<file path="config.mk">
export PLATFORM = asap7
export DESIGN_NAME = add_serial_seq
export DESIGN_NICKNAME = d
export VERILOG_FILES = /design/src/rtl/add_serial_pkg.sv /design/src/rtl/sync_fifo2.sv /design/src/rtl/add_serial_seq.sv
export SDC_FILE = /design/constraint.sdc
export NUM_CORES = 1
export LEC_CHECK = 0
export BUFFER_PORTS_ARGS = -buffer_cell BUFx2_ASAP7_75t_R
export CAP_MARGIN = 20
export CORE_UTILIZATION = 63
export CORNER = TC
export DETAILED_ROUTE_END_ITERATION = 6
export PLACE_DENSITY = 0.87
export SLEW_MARGIN = 20
export SYNTH_ARGS = -nofsm -noshare
export SYNTH_HDL_FRONTEND = slang
export SYNTH_SLANG_ARGS = --single-unit
</file>
<file path="constraint.sdc">
# times in ps, capacitances in fF
create_clock -name clk -period 740 [get_ports clk]
set_input_delay 37 -clock clk [delete_from_list [all_inputs] [get_ports clk]]
set_output_delay 37 -clock clk [all_outputs]
set_load 1 [all_outputs]
</file>
<file path="src/rtl/add_serial_pkg.sv">
// Shared FSM encoding and default sizing for the serial-adder sequencer.
package add_serial_pkg;
    localparam int ADD_WIDTH = 8;
    localparam int ADD_LAT   = 9;

    typedef enum logic [2:0] {
        ST_IDLE = 3'd0,
        ST_LOAD = 3'd1,
        ST_WAIT = 3'd2,
        ST_CAPT = 3'd3,
        ST_REL  = 3'd4
    } state_t;
endpackage

</file>
<file path="src/rtl/sync_fifo2.sv">
// Two-entry synchronous FIFO, head visible combinationally; zero-latency read.
// Push while full and pop while empty are ignored, so callers gate on full/empty.
module sync_fifo2 #(
    parameter int DW = 8
) (
    input  logic          clk,
    input  logic          rst,
    input  logic          i_push,
    input  logic [DW-1:0] i_push_dat,
    input  logic          i_pop,
    output logic [DW-1:0] o_head_dat,
    output logic          o_full,
    output logic          o_empty
);
    logic [DW-1:0] r_mem [2];
    logic          r_wr_ptr;
    logic          r_rd_ptr;
    logic [1:0]    r_cnt;
    logic          w_push;
    logic          w_pop;

    assign w_push = i_push && !o_full;
    assign w_pop  = i_pop && !o_empty;

    always_ff @(posedge clk) begin
        if (rst) begin
            r_mem[0] <= '0;
            r_mem[1] <= '0;
            r_wr_ptr <= 1'b0;
            r_rd_ptr <= 1'b0;
            r_cnt    <= 2'd0;
        end else begin
            if (w_push) begin
                r_mem[r_wr_ptr] <= i_push_dat;
                r_wr_ptr        <= ~r_wr_ptr;
            end
            if (w_pop) begin
                r_rd_ptr <= ~r_rd_ptr;
            end
            r_cnt <= r_cnt + {1'b0, w_push} - {1'b0, w_pop};
        end
    end

    assign o_head_dat = r_mem[r_rd_ptr];
    assign o_full     = (r_cnt == 2'd2);
    assign o_empty    = (r_cnt == 2'd0);
endmodule

</file>
<file path="src/rtl/add_serial_seq.sv">
// Feeds buffered operand pairs to a multi-cycle serial adder and checks/queues its sums.
// One op per LAT+3 cycles; stalls in IDLE until an input pair and a free result slot exist.
module add_serial_seq
    import add_serial_pkg::*;
#(
    parameter int WIDTH = ADD_WIDTH,
    parameter int LAT   = ADD_LAT
) (
    input  logic             clk,
    input  logic             rst,
    input  logic             in_valid,
    output logic             in_ready,
    input  logic [WIDTH-1:0] in_a,
    input  logic [WIDTH-1:0] in_b,
    output logic             add_en,
    output logic [WIDTH-1:0] add_a,
    output logic [WIDTH-1:0] add_b,
    input  logic [WIDTH-1:0] add_out,
    output logic             res_valid,
    input  logic             res_ready,
    output logic [WIDTH-1:0] res_sum,
    output logic             chk_err,
    output logic [15:0]      op_cnt
);
    localparam int CW = $clog2(LAT) + 1;

    state_t             r_state;
    logic [CW-1:0]      r_wait_cnt;
    logic [WIDTH-1:0]   r_held_a;
    logic [WIDTH-1:0]   r_held_b;
    logic               r_add_en;
    logic               r_chk_err;
    logic [15:0]        r_op_cnt;

    logic               w_in_full;
    logic               w_in_empty;
    logic               w_res_full;
    logic               w_res_empty;
    logic               w_start;
    logic               w_capt;
    logic [2*WIDTH-1:0] w_in_head;
    logic [WIDTH-1:0]   w_sum_exp;

    assign in_ready  = !w_in_full;
    assign res_valid = !w_res_empty;
    // Only one op is ever in flight, so a free result slot at start cannot be stolen before CAPT.
    assign w_start   = (r_state == ST_IDLE) && !w_in_empty && !w_res_full;
    assign w_capt    = (r_state == ST_CAPT);
    assign w_sum_exp = r_held_a + r_held_b;

    sync_fifo2 #(.DW(2*WIDTH)) u_in_fifo (
        .clk        (clk),
        .rst        (rst),
        .i_push     (in_valid && in_ready),
        .i_push_dat ({in_a, in_b}),
        .i_pop      (w_start),
        .o_head_dat (w_in_head),
        .o_full     (w_in_full),
        .o_empty    (w_in_empty)
    );

    sync_fifo2 #(.DW(WIDTH)) u_res_fifo (
        .clk        (clk),
        .rst        (rst),
        .i_push     (w_capt),
        .i_push_dat (add_out),
        .i_pop      (res_ready),
        .o_head_dat (res_sum),
        .o_full     (w_res_full),
        .o_empty    (w_res_empty)
    );

    always_ff @(posedge clk) begin
        if (rst) begin
            r_state    <= ST_IDLE;
            r_wait_cnt <= '0;
            r_held_a   <= '0;
            r_held_b   <= '0;
            r_add_en   <= 1'b0;
            r_chk_err  <= 1'b0;
            r_op_cnt   <= 16'd0;
        end else begin
            r_add_en <= 1'b0;
            case (r_state)
                ST_IDLE: begin
                    if (w_start) begin
                        r_held_a <= w_in_head[2*WIDTH-1:WIDTH];
                        r_held_b <= w_in_head[WIDTH-1:0];
                        r_add_en <= 1'b1;
                        r_state  <= ST_LOAD;
                    end
                end
                ST_LOAD: begin
                    r_wait_cnt <= '0;
                    r_state    <= ST_WAIT;
                end
                ST_WAIT: begin
                    // Counter lands on LAT-1 on the same edge that enters CAPT.
                    r_wait_cnt <= r_wait_cnt + 1'b1;
                    if (r_wait_cnt == CW'(LAT - 2)) begin
                        r_state <= ST_CAPT;
                    end
                end
                ST_CAPT: begin
                    if (add_out != w_sum_exp) begin
                        r_chk_err <= 1'b1;
                    end
                    r_op_cnt <= r_op_cnt + 16'd1;
                    r_add_en <= 1'b1;
                    r_state  <= ST_REL;
                end
                ST_REL: begin
                    r_state <= ST_IDLE;
                end
                default: begin
                    r_state <= ST_IDLE;
                end
            endcase
        end
    end

    assign add_en  = r_add_en;
    assign add_a   = r_held_a;
    assign add_b   = r_held_b;
    assign chk_err = r_chk_err;
    assign op_cnt  = r_op_cnt;
endmodule

</file>
After elaboration in Yosys (flattened, before gate mapping)
Memory sizes are Yosys's and may differ from the RTL's. A register that Yosys moved wholly into a read port is not among the register bits.
Index checks and enable logic that the tools add are counted.

storage, ports and cells
  flip-flop bits (word level) = 34
  RAM bits = 48
  bits of input ports = 28
  output and inout bits = 44
  memories kept = 2

operators by class
  add/subtract/negate cells = 7
  equality and inequality tests = 9
  multiplexer cells = 22
  bitwise logic cells = 4
  reductions and logical operators = 20

memories
  name              depth  width  rd ports  clocked after memory_dff  wr ports  RTL line          text
  u_in_fifo.r_mem   2      16     1         1                         2         sync_fifo2.sv:15  logic [DW-1:0] r_mem [2];
  u_res_fifo.r_mem  2      8      1         1                         2         sync_fifo2.sv:15

operator list
  kind                                                                   count
  16-bit by 1-bit adder with 16-bit output, second input constant        1
  16-bit 2-to-1 mux                                                      1
  16-bit OR reduction                                                    1
  1-bit 2-to-1 mux                                                       15
  3-bit case mux with 4 select lines                                     1
  5-bit case mux with 2 select lines                                     1
  8-bit adder                                                            1
  8-bit 2-to-1 mux                                                       1
  8-bit != test                                                          1
  8-bit OR reduction                                                     1
  1-bit logical AND                                                      7
  3-bit by 2-bit equality test with 1-bit output, second input constant  2
  3-bit 2-to-1 mux                                                       2
  2-bit AND reduction                                                    3
  5-bit by 1-bit adder with 5-bit output, second input constant          1
  5-bit by 3-bit equality test with 1-bit output, second input constant  1
  2-bit by 1-bit adder with 2-bit output                                 2
  2-bit equality test, second input constant                             2
  1-bit zero test                                                        4
  2-bit zero test                                                        2
  1-bit NOT                                                              4
  2-bit by 1-bit subtractor with 2-bit output                            2
  3-bit by 1-bit equality test with 1-bit output, second input constant  1
  3-bit zero test                                                        1
  other kinds (4)                                                        4

Logic depth before layout (Yosys ltp)
  depth after elaboration = 9
  depth in mapped cells = 9

Modules after synthesis
Synthesis repeated with hierarchy kept, for this count alone.

unflattened totals
  cells, all modules = 535
  area total of the unflattened synthesis = 69.036 um2

by module, submodules not included
  module                    instances  cells each  area an instance (um2)  sequential area each (um2)
  add_serial_seq            1          258         33.286                  12.247
  sync_fifo2 at u_in_fifo   1          174         22.512                  10.789
  sync_fifo2 at u_res_fifo  1          103         13.239                  6.124

Least setup slack after synthesis
No wires, ideal clock.

  path type = register to register
  start = register r_held_b[1] (netlist: add_b[1])
  end = register r_chk_err (netlist: chk_err)
  setup time = 6.8 ps
  arrival time = 342.9 ps
  path slack = 390.3 ps
  stages on the path, launching flop included = 9
  clock period less this slack = 349.7 ps
  cells stage by stage = DFFHQNx1 -> INVx1 -> FAx1 -> OA211x2 -> OR4x1 -> AO222x2 -> XNOR2x2 -> OR5x1 -> OA211x2

on the way
  longest elaborated chain between the ends = 3

RTL lines
  item                                  RTL line               text
  from (decl)                           add_serial_seq.sv:30   logic [WIDTH-1:0] r_held_b;
  from (signal assigned)                add_serial_seq.sv:88   r_held_b <= w_in_head[WIDTH-1:0];
  8-bit adder                           add_serial_seq.sv:49   assign w_sum_exp = r_held_a + r_held_b;
  8-bit != test                         add_serial_seq.sv:105  if (add_out != w_sum_exp) begin
  2-bit AND reduction (no source line)  --
  to (signal assigned)                  add_serial_seq.sv:80   r_chk_err <= 1'b0;
  to (signal assigned)                  add_serial_seq.sv:106  r_chk_err <= 1'b1;
  to (decl)                             add_serial_seq.sv:32   logic r_chk_err;

Every way passes these cells.
A chain may end at the register's enable or synchronous reset.

Worst setup path after layout
  start = register r_state[1]
  end = register r_op_cnt[15] (netlist: op_cnt[15])

on the way
  longest elaborated chain between the ends = 1

RTL lines
  item                                            RTL line               text
  from (decl)                                     add_serial_seq.sv:27   state_t r_state;
  from (signal assigned)                          add_serial_seq.sv:75   r_state <= ST_IDLE;
  from (signal assigned)                          add_serial_seq.sv:90   r_state <= ST_LOAD;
  from (signal assigned)                          add_serial_seq.sv:95   r_state <= ST_WAIT;
  3-bit by 2-bit equality test with 1-bit output  add_serial_seq.sv:84   case (r_state)
  to (signal assigned)                            add_serial_seq.sv:108  r_op_cnt <= r_op_cnt + 16'd1;
  to (decl)                                       add_serial_seq.sv:33   logic [15:0] r_op_cnt;

Every way passes these cells.

==> out/qor.csv <==
metric;value;unit
critical path required time;795;ps
Synth Net Count;551;
routed vias/inst;6.73;
DRT Wirelength;1180;um
share of synthesized registers carrying an async set or reset;0;%
area occupied by multi-input gates;34.5;um^2
sequential share of the synthesized area;41.9;%
Net Sw Frac;29.8;%
Die Wd;12.5;um
Hold Path Class;input port to register;
worst r2r src;r_state[1];
hold_sp;in_valid;
Overall Global Routing Usage;9.66;%
DRT iter0 DRCs;143;
I/O Pins;72;
crit-path max FO;7;
Avg Cell Area, Syn;0.132;um^2
CP startpoint kind;register;
Hold Vio Cnt, Final;0;
fin nets;655;
internal power;0.244;mW
crit end category;register;
share of layout cells above drive strength 1;41.0;%
total number of vias;4756;
Remaining DRCs;0;
post-route ant nets;0;
status;completed;
top-count cell post-synth;DFFHQNx1;
Fin Clk Skew;8.50;ps
Worst setup startpoint;r_state[1];
vias in the first global route;4549;
leading post-synthesis cells by cell area;DFFHQNx1, AO22x1, XNOR2x2, NAND2x1, INVx1;
combinational share of power;22.5;%
Synth-to-Final Area Change;15.4;%
Slew headroom;43.7;%
drt first pass iters;4;
Overflow after GRT;0;
worst hold slack;4.85;ps
Setup Crit Path Kind;register to register;
largest net degree at the start of global routing;34;
worst skew pair latency;74;ps
Post-synth top cells;DFFHQNx1, INVx1, NAND2x1;
Final setup viols;0;
GP Congestion;0.530;
flip-flop and latch count after synthesis;99;
Synth area leader;DFFHQNx1;
first-pass GRT wire length;1960;um
power per cell area;4370;nW/um^2
Post-Route Setup TNS;0;ps
Final Max Slew Viols;0;
core region area;107;um^2
YS warnings;1;
Final Cycle Share;50.4;%
maxcap violations;0;
clock share of power;24.6;%
Sink Count;99;
Worst-Margin Slew;180;ps
worst vdd ir;1.94;mV
Fmax;2.68;GHz
Worst-path clk slew;51;ps
CTS tree;built;
I/O Buffers;71;
total CTS buffers;9;
H-tree Lvls;3;
sequential cell area;28.9;um^2
sw power;0.103;mW
CP arrival;428;ps
die area;155;um^2
CTS resizes;0;
Starting Density;64.5;%
ys flop type;DFFHQNx1;
DR WL/cell;1.67;um
share of the synthesized area in the top cell type;41.9;%
mapped cell area;69.0;um^2
post-DP HPWL;845;um
Filler cells;504;
static leakage;71.8;nW
clock root buffer;BUFx2;
Antenna Cells;0;
cells after synthesis;522;
Synth cell types;29;
min Tclk post-route;373;ps
unrepaired setup endpoints after global routing;no;
Pwr Total;0.348;mW
Core Rows;38;
sequential share of power;52.9;%
CTS max path bufs;2;
die height;12.5;um
## power by group through the flow
| stage | logic (mW) | registers (mW) | clock network [mW] |
|---|---|---|---|
| after floorplan | 0.0654 | 0.188 | 0 |
| after global placement | 0.0729 | 0.191 | 0 |
| after detailed placement | 0.0737 | 0.191 | 0 |
| after CTS | 0.0783 | 0.184 | 0.0856 |
| after global routing | 0.0820 | 0.185 | 0.0905 |
| final | 0.0782 | 0.184 | 0.0856 |
## final timing paths
check	slack, ps	end	cells past startpoint
setup / recovery	367	op_cnt[15]	6
hold / removal	5	u_in_fifo.r_cnt[1]	3
setup reg to reg	367	op_cnt[15]	6
hold reg to reg	65	u_in_fifo.r_mem[0][10]	2
## worst max-delay path: stages, from the launching register on
cell	delay [ps]
DFFHQNx1	80
OR2x2	39
OR4x1	61
OR4x1	53
OR4x1	56
OR5x1	56
OAI21x1	11
## routing by layer
layer  vias to the layer above  wire length [um]  track usage, %
M2                        2520               443            20.9
M4                          53               101            2.51
M5                           0                43            3.63
M7                           -                 0               0
M1                        1947                 -               -
M3                         236               591            20.1
M6                           0                 0               0
## cells in the final DEF (no fill, tap or decap), types with 4 or more instances in the layout
| master | Yosys | routed |
|---|---|---|
| AND2x2 | 18 | 18 |
| AND3x1 | 16 | 16 |
| AO21x1 | 22 | 22 |
| AO22x1 | 32 | 32 |
| AOI21x1 | 8 | 8 |
| BUFx2 | 30 | 129 |
| BUFx3 | 1 | 4 |
| DFFHQNx1 | 99 | 99 |
| INVx1 | 76 | 76 |
| NAND2x1 | 39 | 39 |
| NOR2x1 | 24 | 24 |
| OA211x2 | 23 | 23 |
| OA21x2 | 32 | 32 |
| OAI21x1 | 23 | 23 |
| OR2x2 | 11 | 11 |
| OR3x1 | 14 | 14 |
| OR4x1 | 6 | 6 |
| OR5x1 | 5 | 5 |
| XNOR2x2 | 26 | 26 |
## cell type report
cell class | count | area share, %
multi-input cells | 316 | 43.3
flip-flops and latches | 99 | 36.3
repair buffers | 124 | 11.4
inverters | 76 | 4.18
well taps | 76 | 2.78
clock buffers | 11 | 1.34
clock inverters | 5 | 0.659
## through the flow
step / utilization [%] / worst slack [ps] / area (um^2) / std cells
after detailed placement: 69.6 / 376 / 74.4 / 642
final: 74.4 / 367 / 79.6 / 707
after global placement: 69.6 / 383 / 74.4 / 642
after floorplan: - / 390 / 69.0 / 522
after CTS: 74.4 / 368 / 79.6 / 707
after global routing: 74.4 / 356 / 79.6 / 707
## state kept, by name, summed over array words and instances (netlist names), named ones only
| name | cells |
|---|---|
| r_wait_cnt | 5 |
| u_in_fifo.r_rd_ptr | 1 |
| add_b | 8 |
| u_in_fifo.r_mem | 32 |
| add_en | 1 |
| u_res_fifo.r_cnt | 2 |
| u_res_fifo.r_rd_ptr | 1 |
| u_res_fifo.r_wr_ptr | 1 |
| r_state | 3 |
| op_cnt | 16 |
| u_in_fifo.r_wr_ptr | 1 |
| u_in_fifo.r_cnt | 2 |
| chk_err | 1 |
| u_res_fifo.r_mem | 16 |
| add_a | 8 |
## kinds of logic after synthesis
kind of cell               share of synthesized area (%)
AOI/OAI and AO/OA                                   24.7
and+or+nand+nor                                     17.7
buffers and inverters                               8.12
DFF                                                 41.9
xor gates and xnor gates                            6.74
adders and majority gates                          0.867
## timing repair
item                                    in CTS  in global routing
hold endpoints to repair                    51                  0
hold buffers                                49                  0
setup buffers                                0                  0
endpoints found under the setup margin       0                  0
Power figures use the tool's default switching activity.
